**config.mk**
```make
export PLATFORM = ihp-sg13g2
export DESIGN_NAME = cpu_sequencer_flat
export DESIGN_NICKNAME = d
export VERILOG_FILES = /design/src/rtl/cpu_sequencer_pkg.sv /design/src/rtl/cpu_sequencer_if.sv /design/src/rtl/cpu_sequencer_regfile_4x8.sv /design/src/rtl/cpu_sequencer.sv /design/src/flat_wrapper.sv
export SDC_FILE = /design/constraint.sdc
export NUM_CORES = 1
export LEC_CHECK = 0
export BUFFER_PORTS_ARGS = -buffer_cell sg13g2_buf_2
export CORE_MARGIN = 18
export CORE_UTILIZATION = 35
export DETAILED_ROUTE_END_ITERATION = 16
export PLACE_DENSITY = 0.55
export SLEW_MARGIN = 30
export SYNTH_ARGS = -nofsm -noshare
export SYNTH_HDL_FRONTEND = slang
export SYNTH_SLANG_ARGS = --single-unit
```
**constraint.sdc**
```tcl
create_clock -name clk -period 1.1 [get_ports clk]
set_input_delay 0.11 -clock clk [delete_from_list [all_inputs] [get_ports clk]]
set_output_delay 0.11 -clock clk [all_outputs]
set_load 0.05 [all_outputs]
```
**src/rtl/cpu_sequencer_pkg.sv**
```systemverilog
// Shared definitions for the fetch/execute/writeback sequencer: opcodes, FSM
// state encoding and instruction-field helpers.
package cpu_sequencer_pkg;

  localparam logic [1:0] OP_ADD = 2'b00;
  localparam logic [1:0] OP_SUB = 2'b01;
  localparam logic [1:0] OP_XOR = 2'b10;
  localparam logic [1:0] OP_MOV = 2'b11;

  typedef enum logic [1:0] {
    ST_FETCH = 2'd0,
    ST_EXEC  = 2'd1,
    ST_WB    = 2'd2
  } seqState_t;

  function automatic logic [1:0] irOpcode(input logic [7:0] ir);
    return ir[7:6];
  endfunction

  function automatic logic [1:0] irRd(input logic [7:0] ir);
    return ir[5:4];
  endfunction

  function automatic logic [1:0] irRs(input logic [7:0] ir);
    return ir[3:2];
  endfunction

endpackage

```
**src/rtl/cpu_sequencer_if.sv**
```systemverilog
// Instruction handshake, ALU-side bus, program counter and toggle pin of the sequencer.
// Handshake: a byte on instr is consumed on a rising edge where instr_valid && instr_ready.
interface cpu_sequencer_if #(parameter int PC_W = 8);
  logic [7:0]      instr;
  logic            instr_valid;
  logic            instr_ready;
  logic [PC_W-1:0] pc;
  logic [1:0]      alu_opcode;
  logic [3:0]      alu_addrs;
  logic [7:0]      alu_din0;
  logic [7:0]      alu_din1;
  logic [7:0]      alu_dout;
  logic            alu_carry;
  logic            alu_borrow;
  logic            alu_bcf;
  logic            alu_bbf;
  logic            alu_buc;
  logic            alu_toggle;
  logic            toggle_out;

  modport master (
    input  instr, instr_valid, alu_dout, alu_carry, alu_borrow,
           alu_bcf, alu_bbf, alu_buc, alu_toggle,
    output instr_ready, pc, alu_opcode, alu_addrs, alu_din0, alu_din1, toggle_out
  );

  modport slave (
    output instr, instr_valid, alu_dout, alu_carry, alu_borrow,
           alu_bcf, alu_bbf, alu_buc, alu_toggle,
    input  instr_ready, pc, alu_opcode, alu_addrs, alu_din0, alu_din1, toggle_out
  );
endinterface

```
**src/rtl/cpu_sequencer_regfile_4x8.sv**
```systemverilog
// 4x8 register file: two combinational read ports, one synchronous write port,
// asynchronous active-low clear.
module regfile_4x8 (
  input  logic       clk,
  input  logic       rst_n,
  input  logic [1:0] rdAddr0,
  input  logic [1:0] rdAddr1,
  output logic [7:0] rdData0,
  output logic [7:0] rdData1,
  input  logic       wrEn,
  input  logic [1:0] wrAddr,
  input  logic [7:0] wrData
);
  logic [7:0] regs [4];

  always_ff @(posedge clk or negedge rst_n) begin
    if (!rst_n) begin
      for (int i = 0; i < 4; i++) regs[i] <= 8'h00;
    end else if (wrEn) begin
      regs[wrAddr] <= wrData;
    end
  end

  assign rdData0 = regs[rdAddr0];
  assign rdData1 = regs[rdAddr1];
endmodule

```
**src/rtl/cpu_sequencer.sv**
```systemverilog
// Fetch/execute/writeback controller around an external 8-bit ALU: owns the IR,
// register file, carry/borrow flags, program counter and toggle pin.
module cpu_sequencer
  import cpu_sequencer_pkg::*;
#(
  parameter int              PC_W     = 8,
  parameter logic [PC_W-1:0] RESET_PC = '0
) (
  input  logic           clk,
  input  logic           rst_n,
  cpu_sequencer_if.master bus,
  output seqState_t      dbgState
);
  localparam logic [PC_W-1:0] PC_ONE = {{(PC_W-1){1'b0}}, 1'b1};

  seqState_t       state, stateNext;
  logic            loadIr, execEn, wbEn;
  logic [7:0]      ir, res;
  logic            cflag, bflag, take, isbr, toggleOut;
  logic [PC_W-1:0] pc, resPc;
  logic [7:0]      rdData0, rdData1;

  always_ff @(posedge clk or negedge rst_n) begin
    if (!rst_n) state <= ST_FETCH;
    else        state <= stateNext;
  end

  always_comb begin
    stateNext = state;
    case (state)
      ST_FETCH: if (bus.instr_valid) stateNext = ST_EXEC;
      ST_EXEC:  stateNext = ST_WB;
      ST_WB:    stateNext = ST_FETCH;
      default:  stateNext = ST_FETCH;
    endcase
  end

  always_comb begin
    loadIr = 1'b0;
    execEn = 1'b0;
    wbEn   = 1'b0;
    case (state)
      ST_FETCH: loadIr = bus.instr_valid;
      ST_EXEC:  execEn = 1'b1;
      ST_WB:    wbEn   = 1'b1;
      default:  ;
    endcase
  end

  // Branch targets come from the ALU result, widened or narrowed to the PC width.
  generate
    if (PC_W > 8) begin : gResExt
      assign resPc = {{(PC_W-8){1'b0}}, res};
    end else begin : gResTrunc
      assign resPc = res[PC_W-1:0];
    end
  endgenerate

  // take is formed from the flags as they stood before this instruction updates them.
  always_ff @(posedge clk or negedge rst_n) begin
    if (!rst_n) begin
      ir        <= 8'h00;
      res       <= 8'h00;
      cflag     <= 1'b0;
      bflag     <= 1'b0;
      take      <= 1'b0;
      isbr      <= 1'b0;
      toggleOut <= 1'b0;
      pc        <= RESET_PC;
    end else begin
      if (loadIr) ir <= bus.instr;
      if (execEn) begin
        res  <= bus.alu_dout;
        take <= bus.alu_buc | (bus.alu_bcf & cflag) | (bus.alu_bbf & bflag);
        isbr <= bus.alu_buc | bus.alu_bcf | bus.alu_bbf;
        if (irOpcode(ir) == OP_ADD) cflag <= bus.alu_carry;
        if (irOpcode(ir) == OP_SUB) bflag <= bus.alu_borrow;
        if (bus.alu_toggle) toggleOut <= ~toggleOut;
      end
      if (wbEn) pc <= take ? resPc : pc + PC_ONE;
    end
  end

  regfile_4x8 uRegfile (
    .clk     (clk),
    .rst_n   (rst_n),
    .rdAddr0 (irRd(ir)),
    .rdAddr1 (irRs(ir)),
    .rdData0 (rdData0),
    .rdData1 (rdData1),
    .wrEn    (wbEn & ~isbr),
    .wrAddr  (irRd(ir)),
    .wrData  (res)
  );

  assign bus.instr_ready = (state == ST_FETCH);
  assign bus.pc          = pc;
  assign bus.alu_opcode  = irOpcode(ir);
  assign bus.alu_addrs   = ir[5:2];
  assign bus.alu_din0    = rdData0;
  assign bus.alu_din1    = rdData1;
  assign bus.toggle_out  = toggleOut;
  assign dbgState        = state;
endmodule

```
**src/flat_wrapper.sv**
```systemverilog
// flat-port wrapper written by rule: the top's interface ports become plain ports
module cpu_sequencer_flat import cpu_sequencer_pkg::*;
#(
  parameter int              PC_W     = 8,
  parameter logic [PC_W-1:0] RESET_PC = '0
)
  (clk, rst_n, dbgState, bus_instr, bus_instr_valid, bus_alu_dout, bus_alu_carry, bus_alu_borrow, bus_alu_bcf, bus_alu_bbf, bus_alu_buc, bus_alu_toggle, bus_instr_ready, bus_pc, bus_alu_opcode, bus_alu_addrs, bus_alu_din0, bus_alu_din1, bus_toggle_out);
  cpu_sequencer_if #(.PC_W(PC_W)) bus_i ();
  input  logic clk;
  input  logic rst_n;
  output seqState_t dbgState;
  input wire logic [$bits(bus_i.instr)-1:0] bus_instr;
  input wire logic [$bits(bus_i.instr_valid)-1:0] bus_instr_valid;
  input wire logic [$bits(bus_i.alu_dout)-1:0] bus_alu_dout;
  input wire logic [$bits(bus_i.alu_carry)-1:0] bus_alu_carry;
  input wire logic [$bits(bus_i.alu_borrow)-1:0] bus_alu_borrow;
  input wire logic [$bits(bus_i.alu_bcf)-1:0] bus_alu_bcf;
  input wire logic [$bits(bus_i.alu_bbf)-1:0] bus_alu_bbf;
  input wire logic [$bits(bus_i.alu_buc)-1:0] bus_alu_buc;
  input wire logic [$bits(bus_i.alu_toggle)-1:0] bus_alu_toggle;
  output wire logic [$bits(bus_i.instr_ready)-1:0] bus_instr_ready;
  output wire logic [$bits(bus_i.pc)-1:0] bus_pc;
  output wire logic [$bits(bus_i.alu_opcode)-1:0] bus_alu_opcode;
  output wire logic [$bits(bus_i.alu_addrs)-1:0] bus_alu_addrs;
  output wire logic [$bits(bus_i.alu_din0)-1:0] bus_alu_din0;
  output wire logic [$bits(bus_i.alu_din1)-1:0] bus_alu_din1;
  output wire logic [$bits(bus_i.toggle_out)-1:0] bus_toggle_out;
  assign bus_i.instr = bus_instr;
  assign bus_i.instr_valid = bus_instr_valid;
  assign bus_i.alu_dout = bus_alu_dout;
  assign bus_i.alu_carry = bus_alu_carry;
  assign bus_i.alu_borrow = bus_alu_borrow;
  assign bus_i.alu_bcf = bus_alu_bcf;
  assign bus_i.alu_bbf = bus_alu_bbf;
  assign bus_i.alu_buc = bus_alu_buc;
  assign bus_i.alu_toggle = bus_alu_toggle;
  assign bus_instr_ready = bus_i.instr_ready;
  assign bus_pc = bus_i.pc;
  assign bus_alu_opcode = bus_i.alu_opcode;
  assign bus_alu_addrs = bus_i.alu_addrs;
  assign bus_alu_din0 = bus_i.alu_din0;
  assign bus_alu_din1 = bus_i.alu_din1;
  assign bus_toggle_out = bus_i.toggle_out;
  cpu_sequencer #(.PC_W(PC_W), .RESET_PC(RESET_PC)) u_core (.clk(clk), .rst_n(rst_n), .bus(bus_i), .dbgState(dbgState));
endmodule
```
======== Word-level counts from Yosys, hierarchy flattened ========
Index checks and enable logic that the tools add are counted.
storage, ports and cells
  flip-flop bits (word level) ............. 63
  bits of input ports ..................... 25
  output and inout port bits .............. 34
  word-level logic and storage cells ...... 53
operators by class
  add/subtract/negate cells ............... 1
  $lt $le $gt $ge ......................... 3
  equality and inequality tests ........... 4
  muxes and demuxes ....................... 15
  bitwise logic cells ..................... 11
  reduce and logical (&&, ||, !) cells .... 6
operators with widths
  kind                                                        count
  2-to-1 mux 8 bit                                            6
  binary-select mux 8 bit (select 2 bit)                      2
  bitwise mux 32 bit                                          1
  demux 8 bit (select 2 bit)                                  1
  adder 8 x 1 -> 8 bit, second input constant                 1
  greater-or-equal comparator 3 bit, second input constant    2
  inverter 2 -> 3 bit                                         2
  AND reduction 2 bit                                         3
  equality test 2 x 1 -> 1 bit, second input constant         2
  zero test 2 bit                                             2
  OR 1 bit                                                    4
  one-hot mux 2 bit (2 select lines)                          1
  AND 1 bit                                                   3
  less-than comparator 3 x 1 -> 1 bit, second input constant  1
  2-to-1 mux 1 bit                                            3
  equality test 2 bit, second input constant                  1
  2-to-1 mux 2 bit                                            1
  != test 2 bit, second input constant                        1
  inverter 1 bit                                              2
  logical AND 1 bit                                           1

======== Depth between registers and ports, before layout ========
Gate-level depths: netlist of run 1.
  word-level depth ........................ 6
  depth in mapped cells ................... 6
  mapped depth without buffers ............ 4

======== Modules after synthesis ========
Synthesis of run 1 repeated with hierarchy kept, for this count alone.
second synthesis, totals
  cell total of the unflattened synthesis .. 210
  area total of the unflattened synthesis .. 5319.7 sq um
modules (own cells, without submodules)
  module         times used  cells each  area each (sq um)  sequential area each (sq um)
  regfile_4x8    1           92          2875.8             1567.6
  cpu_sequencer  1           118         2443.9             1420.7

======== Worst setup path before layout of run 1 ========
OpenSTA, ideal clock, no wires.
  path type ............................... register to register
  start ................................... register u_core.state[0] (netlist: u_core.dbgState[0])
  end ..................................... register u_core.ir[3]
  library setup time ...................... 0.123 ns
  arrival ................................. 1.211 ns
  required time ........................... 0.977 ns
  slack ................................... -0.233 ns
  cell stages (with the launch flop) ...... 4
  path buffers ............................ 0
  period minus slack after synthesis ...... 1.333 ns
  path through ............................ dfrbpq_1 nor2_1 nand2_1 mux2_1
on the way
  cells in the longest elaborated chain, start to end .. 2
ends and longest elaborated chain
  what                       line                 source
  start: declaration         cpu_sequencer.sv:16  seqState_t state, stateNext;
  start signal: assignment   cpu_sequencer.sv:25  else state <= stateNext;
  zero test 2 bit            -
  named net bus_instr_ready  flat_wrapper.sv:21   output wire logic [$bits(bus_i.instr_ready)-1:0] bus_instr_ready;
  2-to-1 mux 1 bit           cpu_sequencer.sv:42  case (state)
  end signal: assignment     cpu_sequencer.sv:71  if (loadIr) ir <= bus.instr;
  end: declaration           cpu_sequencer.sv:18  logic [7:0] ir, res;
The timed path passes the listed nets, and every way through them passes these cells.
A chain may end at the register's enable or synchronous reset.

======== Worst setup path after layout of run 1 ========
  start ................................... register u_core.ir[3]
  end ..................................... output bus_alu_din1[7]
on the way
  cells in the longest elaborated chain, start to end .. 4
ends and longest elaborated chain
  what                                                  line                             source
  inverter 2 -> 3 bit (implied by the code)             cpu_sequencer_regfile_4x8.sv:25  assign rdData1 = regs[rdAddr1];
  binary-select mux 8 bit (select 2 bit)                cpu_sequencer_regfile_4x8.sv:25
  2-to-1 mux 8 bit (implied by the code) (2 in series)  cpu_sequencer_regfile_4x8.sv:25
  end: declaration                                      flat_wrapper.sv:26               output wire logic [$bits(bus_i.alu_din1)-1:0] bus_alu_din1;
No other way between the ends. The select of a mux whose other input is x is not followed.

==> load_flow_metrics.sql, run 1 <==
INSERT INTO impl_metrics (metric_group, metric, value, unit) VALUES
('power_and_ir_drop', 'power.share.combinational', '0.303', ''),
('worst_setup_path', 'timing.critical_path.slowest_cell_delay', '0.26', 'ns'),
('worst_setup_path', 'crit_slowest_cell', 'sg13g2_mux4_1', ''),
('routing', 'ant_nets', '0', ''),
('power_and_ir_drop', 'pwr-share-clk', '0.204', ''),
('routing', 'wirelength', '9.89', 'mm'),
('placed_design', 'gp_congestion', '0.500', ''),
('floorplan', 'chipWidth', '159', 'um'),
('routing', 'detailedRoute.firstPassIterationCount', '4', ''),
('timing', 'pins_over_their_fanout_limit', '1', ''),
('power_and_ir_drop', 'p_leak', '0.535', 'uW'),
('global_route', 'grt_pass1_vias', '2300', ''),
('synthesis', 'ys_ff_latch', '61', ''),
('clock_tree', 'cts.reportedPaths.clkPinSlew', '0.03', 'ns'),
('clock_tree', 'clkSinkCount', '61', ''),
('worst_setup_path', 'critical_path.cell_chain', 'buf_16, mux4_1, buf_8', ''),
('cells_and_area', 'multi_input_area', '2140', 'um^2'),
('cells_and_area', 'antenna-diode-count', '0', ''),
('global_route', 'grt_start_max_net_pins', '17', ''),
('power_and_ir_drop', 'power.switching_fraction', '0.272', ''),
('timing', 'drv_slew', '0', ''),
('timing', 'achievable-frequency', '0.890', 'GHz'),
('global_route', 'initial_antenna_violation_count', '0', ''),
('clock_tree', 'cts_buffer_depth', '2', ''),
('floorplan', 'floorplan.tapcells', '0', ''),
('synthesis', 'synth.yosys.seq_area_share', '0.568', ''),
('timing', 'final_min_period_over_clock_period', '1.02', ''),
('timing', 'timing_hold_violations_final', '0', ''),
('placed_design', 'io_buffers', '56', ''),
('floorplan', 'die_area', '25200', 'um^2'),
('cells_and_area', 'fillCellCount', '845', ''),
('worst_setup_path', 'start_kind', 'flop', ''),
('routing', 'detailroute.via_count', '1974', ''),
('run', 'timing.max_cap.violations', '0', ''),
('floorplan', 'io-pin-count', '59', ''),
('cells_and_area', 'drive_above_1_share', '0.312', ''),
('timing', 'grt_setup_unrepaired', 'true', ''),
('synthesis', 'post_synth_num_cell_types', '25', ''),
('timing', 'max_slew.worst_pin.slew', '0.233', 'ns'),
('outcome', 'run_status', 'finished, violations left', ''),
('floorplan', 'design.core.area', '14800', 'um^2'),
('worst_setup_path', 'cp_data_arrival_time', '1.01', 'ns'),
('clock_tree', 'cts_tree', 'done', ''),
('outcome', 'violated_checks', 'fanout limit, setup timing', ''),
('routing', 'drt-wirelength-per-cell', '29.1', 'um'),
('synthesis', 'syn_nets', '234', ''),
('power_and_ir_drop', 'total_switching_power', '2480', 'uW'),
('cells_and_area', 'nNetsFinal', '354', ''),
('cells_and_area', 'flip_flop_and_latch_area', '3010', 'um^2'),
('hold_path', 'worst_hold_path_type', 'input port to asynchronous set/reset pin', ''),
('clock_tree', 'clock_buffers_created_by_tritoncts', '17', ''),
('synthesis', 'post_synth_inst_count', '209', ''),
('timing', 'clock-skew-final', '0.00372', 'ns'),
('power_and_ir_drop', 'powerDensity', '1280', 'nW/um^2'),
('worst_setup_path', 'cp_max_fanout', '8', ''),
('timing', 'postLayoutSetupSlackWorst', '-0.0232', 'ns'),
('cells_and_area', 'finalCoreUtilization', '0.479', ''),
('floorplan', 'start_util', '0.356', ''),
('global_route', 'track_usage', '0.0575', ''),
('timing', 'setup_viol_count_final', '3', ''),
('clock_tree', 'clock_tree.root_cell', 'sg13g2_buf_4', ''),
('routing', 'initialDrtViolationCount', '157', ''),
('power_and_ir_drop', 'internal_power', '6620', 'uW'),
('worst_setup_path', 'setup.worst_path.class', 'flop to primary output', ''),
('synthesis', 'syn_avg_cell_area', '25.2', 'um^2'),
('routing', 'vias_per_cell', '5.81', ''),
('synthesis', 'synth_largest_type_area_fraction', '0.568', ''),
('clock_tree', 'cts.htree.levels', '4', ''),
('timing', 'post-route-min-period', '1.12', 'ns'),
('global_route', 'grt_pass1_wl', '15.9', 'mm'),
('synthesis', 'yosysWarnings', '1', '');
==> path summary, 6_finish.rpt <==
| path | from | to | slack (ns) | cells after the start |
|---|---|---|---|---|
| max | u_core.ir[3]$_DFFE_PN0P_ | bus_alu_din1[7] | -0.02 | 3 |
| min | rst_n | u_core.uRegfile.regs[8]$_DFFE_PN0P_ | 0.03 | 1 |
| max reg2reg | u_core.ir[5]$_DFFE_PN0P_ | u_core.uRegfile.regs[3]$_DFFE_PN0P_ | 0.08 | 6 |
| min reg2reg | u_core.bus.toggle_out$_DFFE_PN0P_ | u_core.bus.toggle_out$_DFFE_PN0P_ | 0.28 | 1 |
| max in group asynchronous | rst_n | u_core.bus.pc[5]$_DFFE_PN0P_ | 0.72 | 3 |
| min in group clk | bus_alu_bbf | u_core.take$_DFFE_PN0P_ | 0.03 | 3 |
==> cells in the final DEF (no fill, tap or decap), drive strengths merged, types with 7 or more instances in the layout <==
cell,n
nand2,8
dlygate4sd3,19
mux2,47
nor2,9
mux4,16
buf,120
dfrbpq,61
a21oi,7
inv,10
nor3,8
==> flip-flops by register name, summed over array words and instances, names as in the netlist <==
name                   flops
u_core.uRegfile.regs      32
u_core.bflag               1
u_core.take                1
u_core.isbr                1
u_core.bus.toggle_out      1
u_core.res                 8
u_core.bus.pc              8
u_core.ir                  6
u_core.dbgState            2
u_core.cflag               1
==> cells by family (layout without fill, tap and decap cells) <==
| group | count (synthesis) | count (layout) | synth area share |
|---|---|---|---|
| mux | 63 | 63 | 0.278 |
| flops | 61 | 61 | 0.568 |
| simple gates | 47 | 47 | 0.0879 |
| compound gates | 19 | 19 | 0.0372 |
| buf+inv | 18 | 149 | 0.0269 |
| xor+xnor | 1 | 1 | 0.00276 |
==> critical path, delay by kind of cell, from the launching register on <==
family / cells / cell delay (ns)
multiplexers: 1 / 0.26
buffers and inverters: 2 / 0.21
flip-flops: 1 / 0.22
==> power groups by stage <==
| stage | Clock, uW | Sequential [uW] | Combinational, uW |
|---|---|---|---|
| 2_1_floorplan | 0 | 4720 | 1500 |
| 3_3_place_gp | 0 | 4520 | 2470 |
| 3_5_place_dp | 0 | 4530 | 2490 |
| 4_1_cts | 1900 | 4510 | 2710 |
| 5_1_grt | 2010 | 4600 | 2930 |
| 6_report | 1860 | 4490 | 2750 |
==> timing repair <==
item | 4_1_cts | 5_1_grt
setup buffers | 2 | 1
pin swaps | 0 | 0
hold buffers | 19 | 0
resized for setup | 25 | 8
endpoints found under the hold margin | 19 | 0
endpoints found under the setup margin | 16 | 23
==> routing by layer <==
layer / wire (um) / vias to the layer above / GRT usage
Metal5: 0 / - / 0
Metal4: 51 / 0 / 0
Metal3: 4410 / 10 / 0.0931
Metal2: 5430 / 863 / 0.143
Metal1: - / 1101 / -
==> per-stage QoR <==
| step | std cells | hold slack, ns | instance area (um^2) | setup slack, ns | TNS [ns] |
|---|---|---|---|---|---|
| after CTS | 339 | 0.0172 | 7030 | -0.0371 | -0.255 |
| after detailed placement | 288 | 0.276 | 6060 | 0.0546 | 0 |
| after global routing | 340 | 0.0138 | 7100 | -0.0847 | -0.952 |
| after global placement | 288 | 0.275 | 6060 | 0.0809 | 0 |
| final | 340 | 0.0304 | 7100 | -0.0232 | -0.0254 |
| after floorplan | 209 | 0.206 | 5280 | -0.0534 | -0.910 |
==> cell usage after synthesis <==
cell	count
sg13g2_nand3b_1	2
sg13g2_buf_2	1
sg13g2_a21oi_1	7
sg13g2_dfrbpq_1	61
sg13g2_and4_1	1
sg13g2_nand4_1	3
sg13g2_nand2b_1	2
sg13g2_a22oi_1	3
sg13g2_nor4_2	3
sg13g2_nand3_1	3
sg13g2_inv_1	7
sg13g2_nor2_1	9
sg13g2_and2_1	1
sg13g2_mux2_1	47
sg13g2_mux4_1	16
sg13g2_a21o_1	2
sg13g2_buf_1	7
sg13g2_or4_1	2
sg13g2_a221oi_1	2
sg13g2_o21ai_1	5
sg13g2_buf_4	3
sg13g2_nor2b_1	5
sg13g2_xnor2_1	1
sg13g2_nand2_1	8
sg13g2_nor3_1	8
==> area by class of cell <==
cell class / count / share of cell area
Clock buffer: 27 / 0.0655
Timing Repair Buffer: 112 / 0.201
Inverter: 7 / 0.00537
Multi-Input combinational cell: 130 / 0.302
Clock inverter: 3 / 0.00230
Sequential cell: 61 / 0.424
No activity file was read; power rests on OpenSTA's default activity.
==> run 2, diff against run 1 <==
==> constraint.sdc (replaced) <==
create_clock -name clk -period 1.1 [get_ports clk]
set_input_delay 0.11 -clock clk [delete_from_list [all_inputs] [get_ports clk]]
set_output_delay 0.11 -clock clk [all_outputs]
set_load 0.1 [all_outputs]
==> run 2 against run 1 <==
Net effect: the flow still finishes with violations (fanout limit, setup timing); total power up 15%; combinational power up 50%; die area unchanged; critical endpoint is now bus_alu_din0[5]; largest cell class unchanged; highest routed layer unchanged.
==> load_flow_metrics.sql, run 2 (synthesized netlist as in run 1, its figures left out) <==
INSERT INTO impl_metrics (metric_group, metric, value, unit) VALUES
('outcome', 'run_status', 'finished, violations left', ''),
('outcome', 'violated_checks', 'fanout limit, setup timing', ''),
('cells_and_area', 'final_area', '7500', 'um^2'),
('clock_tree', 'cts.reportedPaths.clkPinSlew', '0.03', 'ns'),
('cells_and_area', 'final_cells', '340', ''),
('cells_and_area', 'biggestRegsByFlops', 'u_core.uRegfile.regs (32), u_core.bus.pc (8), u_core.res (8)', ''),
('cells_and_area', 'flip_flop_and_latch_area', '3010', 'um^2'),
('placed_design', 'placed_area', '6540', 'um^2'),
('timing', 'grt_setup_unrepaired', 'true', ''),
('global_route', 'grt_pass1_wl', '15.5', 'mm'),
('power_and_ir_drop', 'report.power.total', '10500', 'uW'),
('worst_setup_path', 'timing.critical_path.required', '0.99', 'ns'),
('timing', 'clock-skew-final', '0.00392', 'ns'),
('power_and_ir_drop', 'p_leak', '0.532', 'uW'),
('cells_and_area', 'multi_input_area', '2150', 'um^2'),
('clock_tree', 'clock_buffers_created_by_tritoncts', '17', ''),
('floorplan', 'floorplan.tapcells', '0', ''),
('timing', 'post-route-min-period', '1.15', 'ns'),
('cells_and_area', 'drive_above_1_share', '0.312', ''),
('routing', 'metal2Wirelength', '5.42', 'mm'),
('floorplan', 'start_util', '0.356', ''),
('timing', 'pins_over_their_fanout_limit', '1', ''),
('global_route', 'grtUsagemetal3', '0.0914', ''),
('timing', 'timing.max_slew.rel_slack', '0.881', ''),
('global_route', 'grt_start_max_net_pins', '17', ''),
('worst_setup_path', 'cp_data_arrival_time', '1.04', 'ns'),
('floorplan', 'placement_rows', '32', ''),
('routing', 'routed-wl-metal4', '1', 'um'),
('cells_and_area', 'final_common_cell', 'sg13g2_dfrbpq_1', ''),
('timing', 'setup_viol_count_final', '15', ''),
('clock_tree', 'cts_tree', 'done', ''),
('global_route', 'gr-usage-metal4', '0', ''),
('power_and_ir_drop', 'powerDensity', '1400', 'nW/um^2'),
('worst_setup_path', 'crit_path_end_kind', 'primary output', ''),
('routing', 'wirelength', '9.90', 'mm'),
('placed_design', 'gp_congestion', '0.493', ''),
('cells_and_area', 'synthToLayoutAreaGrowth', '42.4', '%'),
('clock_tree', 'cts.htree.levels', '4', ''),
('cells_and_area', 'top_register', 'u_core.uRegfile.regs', ''),
('cells_and_area', 'most-common-layout-cells', 'sg13g2_dfrbpq_1 (51), sg13g2_mux2_1 (47), sg13g2_buf_2 (45)', ''),
('placed_design', 'dpl.cell_count', '284', ''),
('floorplan', 'design.core.area', '14800', 'um^2'),
('global_route', 'top_usage_layer', 'Metal2', ''),
('routing', 'detailroute.wirelength.metal3', '4.48', 'mm'),
('clock_tree', 'clock_tree.root_cell', 'sg13g2_buf_4', ''),
('placed_design', 'io_buffers', '56', ''),
('cells_and_area', 'largest_reg_flops', '32', ''),
('routing', 'ant_nets', '0', ''),
('worst_setup_path', 'cp_max_fanout', '8', ''),
('timing', 'postLayoutSetupSlackWorst', '-0.0459', 'ns'),
('worst_setup_path', 'setup.worst_path.class', 'flop to primary output', ''),
('timing', 'drv_slew', '0', ''),
('floorplan', 'die_area', '25200', 'um^2'),
('timing', 'timing_hold_violations_final', '0', ''),
('routing', 'detailroute.via_count', '1973', ''),
('routing', 'drt-wirelength-per-cell', '29.1', 'um'),
('routing', 'drc_violations_left', '0', ''),
('cells_and_area', 'antenna-diode-count', '0', ''),
('global_route', 'gr_metal2_demand_resource', '0.138', ''),
('routing', 'vias_per_cell', '5.80', ''),
('cells_and_area', 'nNetsFinal', '352', ''),
('hold_path', 'worst_hold_path_type', 'input port to flop', ''),
('timing', 'setup-tns-final', '-0.390', 'ns'),
('global_route', 'initial_antenna_violation_count', '0', ''),
('run', 'timing.max_cap.violations', '0', ''),
('routing', 'detailedRoute.firstPassIterationCount', '4', ''),
('global_route', 'grt_pass1_vias', '2204', ''),
('timing', 'final_min_period_over_clock_period', '1.04', ''),
('power_and_ir_drop', 'ir_drop', '12800', 'uV'),
('timing', 'achievable-frequency', '0.873', 'GHz'),
('timing', 'max_slew.worst_pin.slew', '0.298', 'ns'),
('floorplan', 'chipWidth', '159', 'um'),
('worst_setup_path', 'start_kind', 'flop', ''),
('clock_tree', 'clock_latency', '0.33', 'ns'),
('floorplan', 'io-pin-count', '59', ''),
('cells_and_area', 'fillCellCount', '788', ''),
('routing', 'initialDrtViolationCount', '86', ''),
('global_route', 'global_route.overflow_total', '0', ''),
('clock_tree', 'clkSinkCount', '61', ''),
('clock_tree', 'cts_buffer_depth', '2', ''),
('floorplan', 'chip_height', '159', 'um'),
('global_route', 'track_usage', '0.0560', ''),
('placed_design', 'detailed_place_hpwl', '7.09', 'mm');
run 2: cell types whose count changed in the layout (fill, tap and decap cells not counted):
cell,delta
sg13g2_nand2_2,+1
sg13g2_nand2_1,-1
sg13g2_buf_4,-12
sg13g2_buf_16,+14
sg13g2_buf_1,+1
sg13g2_buf_8,-3
run 2: worst max-delay path: stages (launching register included):
cell and delay (ns):
sg13g2_dfrbpq_2 0.21, sg13g2_buf_16 0.10, sg13g2_mux4_1 0.28, sg13g2_buf_16 0.12
run 2: where the power goes:
part / total [uW] / switching (uW) / internal, uW
combinational: 4120 / 2240 / 1880
sequential: 4500 / 480 / 4020
clock: 1870 / 646 / 1220
total: 10500 / 3360 / 7120
run 2: area by class of cell:
class / count / share of cell area
Clock buffer: 29 / 0.0639
Clock inverter: 3 / 0.00218
Inverter: 7 / 0.00508
Multi-Input combinational cell: 130 / 0.287
Sequential cell: 61 / 0.401
Timing Repair Buffer: 110 / 0.241
run 2: layer usage:
layer | up-vias | share of wire
Metal3 | 2 | 0.45
Metal5 | - | 0
Metal4 | 0 | 0.00010
Metal1 | 1101 | -
Metal2 | 870 | 0.55
run 2: timing repair:
action / 4_1_cts / 5_1_grt
setup buffers: 5 / 0
cloned: 0 / 0
hold buffers: 18 / 1
hold endpoints to repair: 19 / 1
gates resized for setup: 7 / 3
endpoints found under the setup margin: 16 / 27
run 2: worst paths after layout:
check                                                  start  cells past startpoint                                   end  slack, ns
max reg2reg                         u_core.ir[5]$_DFFE_PN0P_                      5   u_core.uRegfile.regs[6]$_DFFE_PN0P_       0.06
max in group asynchronous                              rst_n                      3               u_core.take$_DFFE_PN0P_       0.74
min reg2reg                u_core.bus.toggle_out$_DFFE_PN0P_                      1     u_core.bus.toggle_out$_DFFE_PN0P_       0.29
min                                          bus_instr_valid                      3        u_core.dbgState[0]$_DFFE_PN0P_       0.02
max                                 u_core.ir[5]$_DFFE_PN0P_                      3                       bus_alu_din0[5]      -0.05
min in group asynchronous                              rst_n                      1  u_core.uRegfile.regs[29]$_DFFE_PN0P_       0.03
run 2: stage by stage:
step / hold slack, ns / utilization / setup slack, ns
finish: 0.0152 / 0.506 / -0.0459
global route: 0.00545 / 0.506 / -0.118
CTS: 0.00161 / 0.504 / -0.0771
detailed placement: 0.273 / 0.442 / 0.0630
global placement: 0.270 / 0.442 / 0.0779
floorplan: 0.206 / - / -0.126
==> run 3, diff against run 2 <==
--- a/config.mk
+++ b/config.mk
@@ -5,7 +5,7 @@
 export SDC_FILE = /design/constraint.sdc
 export NUM_CORES = 1
 export LEC_CHECK = 0
-export BUFFER_PORTS_ARGS = -buffer_cell sg13g2_buf_2
+export BUFFER_PORTS_ARGS = -buffer_cell sg13g2_buf_1
 export CORE_MARGIN = 18
 export CORE_UTILIZATION = 35
 export DETAILED_ROUTE_END_ITERATION = 16
@@ -14,3 +14,4 @@
 export SYNTH_ARGS = -nofsm -noshare
 export SYNTH_HDL_FRONTEND = slang
 export SYNTH_SLANG_ARGS = --single-unit
+export TNS_END_PERCENT = 10
==> run 3 against run 2 <==
Net effect: clock power is essentially flat; the run still ends with fanout limit, setup timing unresolved; design area shrank 5.4%; worst hold slack gained 0.0039 ns; register-to-register slack gained 0.04 ns; routed wire length shrank 2.3%; setup slack gained 0.019 ns; via count shrank 0.35%; die area is the same; first-iteration DRC count grew 2.3%; total power shrank 4.2%; utilization shrank 2.7 points.
==> load_flow_metrics.sql, run 3 (synthesized netlist as in run 1, its figures left out) <==
INSERT INTO impl_metrics (metric_group, metric, value, unit) VALUES
('timing', 'timing.max_slew.rel_slack', '0.832', ''),
('routing', 'ant_nets', '0', ''),
('cells_and_area', 'nNetsFinal', '348', ''),
('worst_setup_path', 'setup.worst_path.class', 'flop to primary output', ''),
('placed_design', 'detailed_place_hpwl', '7.08', 'mm'),
('global_route', 'global_route.overflow_total', '0', ''),
('cells_and_area', 'largest_reg_flops', '32', ''),
('hold_path', 'worst_hold_path_type', 'input port to flop', ''),
('cells_and_area', 'most-common-layout-cells', 'sg13g2_dfrbpq_1 (51), sg13g2_buf_1 (50), sg13g2_mux2_1 (47)', ''),
('routing', 'vias_per_cell', '5.85', ''),
('worst_setup_path', 'start_kind', 'flop', ''),
('power_and_ir_drop', 'ir_drop', '12700', 'uV'),
('timing', 'final_min_period_over_clock_period', '1.02', ''),
('floorplan', 'placement_rows', '32', ''),
('routing', 'routed-wl-metal4', '20', 'um'),
('global_route', 'track_usage', '0.0554', ''),
('floorplan', 'chip_height', '159', 'um'),
('placed_design', 'placed_area', '6170', 'um^2'),
('worst_setup_path', 'cp_max_fanout', '7', ''),
('cells_and_area', 'top_register', 'u_core.uRegfile.regs', ''),
('floorplan', 'floorplan.tapcells', '0', ''),
('timing', 'timing_hold_violations_final', '0', ''),
('cells_and_area', 'finalCoreUtilization', '0.479', ''),
('cells_and_area', 'final_area', '7090', 'um^2'),
('routing', 'detailroute.wirelength.metal3', '4.32', 'mm'),
('cells_and_area', 'final_common_cell', 'sg13g2_dfrbpq_1', ''),
('floorplan', 'chipWidth', '159', 'um'),
('power_and_ir_drop', 'p_leak', '0.537', 'uW'),
('worst_setup_path', 'timing.critical_path.required', '0.99', 'ns'),
('cells_and_area', 'antenna-diode-count', '0', ''),
('cells_and_area', 'fillCellCount', '851', ''),
('worst_setup_path', 'crit_path_end_kind', 'primary output', ''),
('power_and_ir_drop', 'pwr-share-clk', '0.187', ''),
('routing', 'drc_violations_left', '0', ''),
('routing', 'detailroute.via_count', '1966', ''),
('outcome', 'violated_checks', 'fanout limit, setup timing', ''),
('power_and_ir_drop', 'internal_power', '6750', 'uW'),
('power_and_ir_drop', 'power_frac_seq', '0.448', ''),
('outcome', 'run_status', 'finished, violations left', ''),
('timing', 'fin_hold_ws', '0.0191', 'ns'),
('clock_tree', 'clock_buffers_created_by_tritoncts', '17', ''),
('clock_tree', 'clkSinkCount', '61', ''),
('global_route', 'initial_antenna_violation_count', '0', ''),
('timing', 'grt_setup_unrepaired', 'true', ''),
('routing', 'metal2Wirelength', '5.33', 'mm'),
('placed_design', 'gp_congestion', '0.497', ''),
('clock_tree', 'cts_tree', 'done', ''),
('global_route', 'grt_pass1_wl', '15.3', 'mm'),
('timing', 'clock-skew-final', '0.00330', 'ns'),
('clock_tree', 'clock_latency', '0.33', 'ns'),
('routing', 'drt-wirelength-per-cell', '28.8', 'um'),
('run', 'timing.max_cap.violations', '0', ''),
('floorplan', 'die_area', '25200', 'um^2'),
('worst_setup_path', 'cp_data_arrival_time', '1.02', 'ns'),
('routing', 'detailedRoute.firstPassIterationCount', '4', ''),
('power_and_ir_drop', 'power.share.combinational', '0.365', ''),
('clock_tree', 'cts.reportedPaths.clkPinSlew', '0.03', 'ns'),
('timing', 'drv_slew', '0', ''),
('routing', 'initialDrtViolationCount', '88', ''),
('cells_and_area', 'drive_above_1_share', '0.247', ''),
('cells_and_area', 'synthToLayoutAreaGrowth', '34.7', '%'),
('timing', 'setup_viol_count_final', '14', ''),
('floorplan', 'start_util', '0.356', ''),
('timing', 'pins_over_their_fanout_limit', '1', ''),
('timing', 'setup-tns-final', '-0.173', 'ns'),
('power_and_ir_drop', 'total_switching_power', '3290', 'uW'),
('routing', 'wirelength', '9.67', 'mm'),
('clock_tree', 'cts.htree.levels', '4', ''),
('floorplan', 'design.core.area', '14800', 'um^2'),
('timing', 'max_slew.worst_pin.slew', '0.421', 'ns'),
('timing', 'postLayoutSetupSlackWorst', '-0.0270', 'ns'),
('timing', 'achievable-frequency', '0.887', 'GHz'),
('cells_and_area', 'biggestRegsByFlops', 'u_core.uRegfile.regs (32), u_core.bus.pc (8), u_core.res (8)', ''),
('timing', 'post-route-min-period', '1.13', 'ns'),
('global_route', 'grt_pass1_vias', '2228', ''),
('placed_design', 'io_buffers', '56', ''),
('power_and_ir_drop', 'powerDensity', '1420', 'nW/um^2'),
('global_route', 'grt_start_max_net_pins', '17', ''),
('floorplan', 'io-pin-count', '59', ''),
('clock_tree', 'clock_tree.root_cell', 'sg13g2_buf_4', ''),
('clock_tree', 'cts_buffer_depth', '2', ''),
('power_and_ir_drop', 'power.switching_fraction', '0.328', '');
## run 3: cell types whose count changed in the layout (fill, tap and decap cells not counted)
cell and delta:
sg13g2_buf_16 -14, sg13g2_buf_8 +11, sg13g2_buf_4 +2, sg13g2_buf_2 -23, sg13g2_nor2b_2 +1, sg13g2_nor2b_1 -1, sg13g2_buf_1 +20
## run 3: critical path, cell delays in order (launching register included)
cell,delay (ns)
sg13g2_dfrbpq_2,0.20
sg13g2_buf_8,0.10
sg13g2_mux4_1,0.26
sg13g2_buf_8,0.12
## run 3: path summary, 6_finish.rpt
kind,slack (ns),start,depth (start not counted),end
min in group asynchronous,0.08,rst_n,1,u_core.uRegfile.regs[10]$_DFFE_PN0P_
min,0.02,bus_alu_bbf,3,u_core.isbr$_DFFE_PN0P_
max,-0.03,u_core.ir[3]$_DFFE_PN0P_,3,bus_alu_din1[3]
min reg2reg,0.28,u_core.bus.toggle_out$_DFFE_PN0P_,1,u_core.bus.toggle_out$_DFFE_PN0P_
max reg2reg,0.10,u_core.ir[5]$_DFFE_PN0P_,5,u_core.uRegfile.regs[2]$_DFFE_PN0P_
max in group asynchronous,0.70,rst_n,3,u_core.bus.pc[3]$_DFFE_PN0P_
## run 3: layer usage
metal / track usage / share of wire
Metal3: 0.0886 / 0.45
Metal4: 0 / 0.0021
Metal2: 0.139 / 0.55
Metal5: 0 / 0
## run 3: through the flow
stage	setup WS, ns	std cells	total power [uW]
floorplan	-0.126	209	7040
detailed placement	0.0526	283	8090
global route	-0.111	336	10500
finish	-0.0270	336	10000
global placement	0.0738	283	8060
CTS	-0.0653	335	10100
## run 3: final cells by class
| cell class | instances | area (um^2) | area share |
|---|---|---|---|
| clock buffer | 29 | 479 | 0.0676 |
| inverter | 7 | 38.1 | 0.00537 |
| clock inverter | 3 | 16.3 | 0.00230 |
| timing repair buffer | 106 | 1400 | 0.197 |
| sequential | 61 | 3010 | 0.424 |
| multi-input combinational | 130 | 2150 | 0.303 |
## run 3: repair_timing
| item | CTS | global route |
|---|---|---|
| pin swaps | 0 | 0 |
| hold buffers | 18 | 1 |
| setup buffers | 2 | 0 |
| hold endpoints to repair | 19 | 1 |
| setup endpoints to repair | 18 | 36 |
| gates resized for setup | 9 | 4 |
| cloned | 0 | 0 |
## run 3: power groups by stage
stage / clock (uW) / combinational [uW] / sequential (uW)
after floorplan: 0 / 1910 / 5130
after global placement: 0 / 3520 / 4540
after detailed placement: 0 / 3540 / 4550
after CTS: 1920 / 3690 / 4520
after global routing: 2020 / 3830 / 4610
final: 1880 / 3660 / 4500
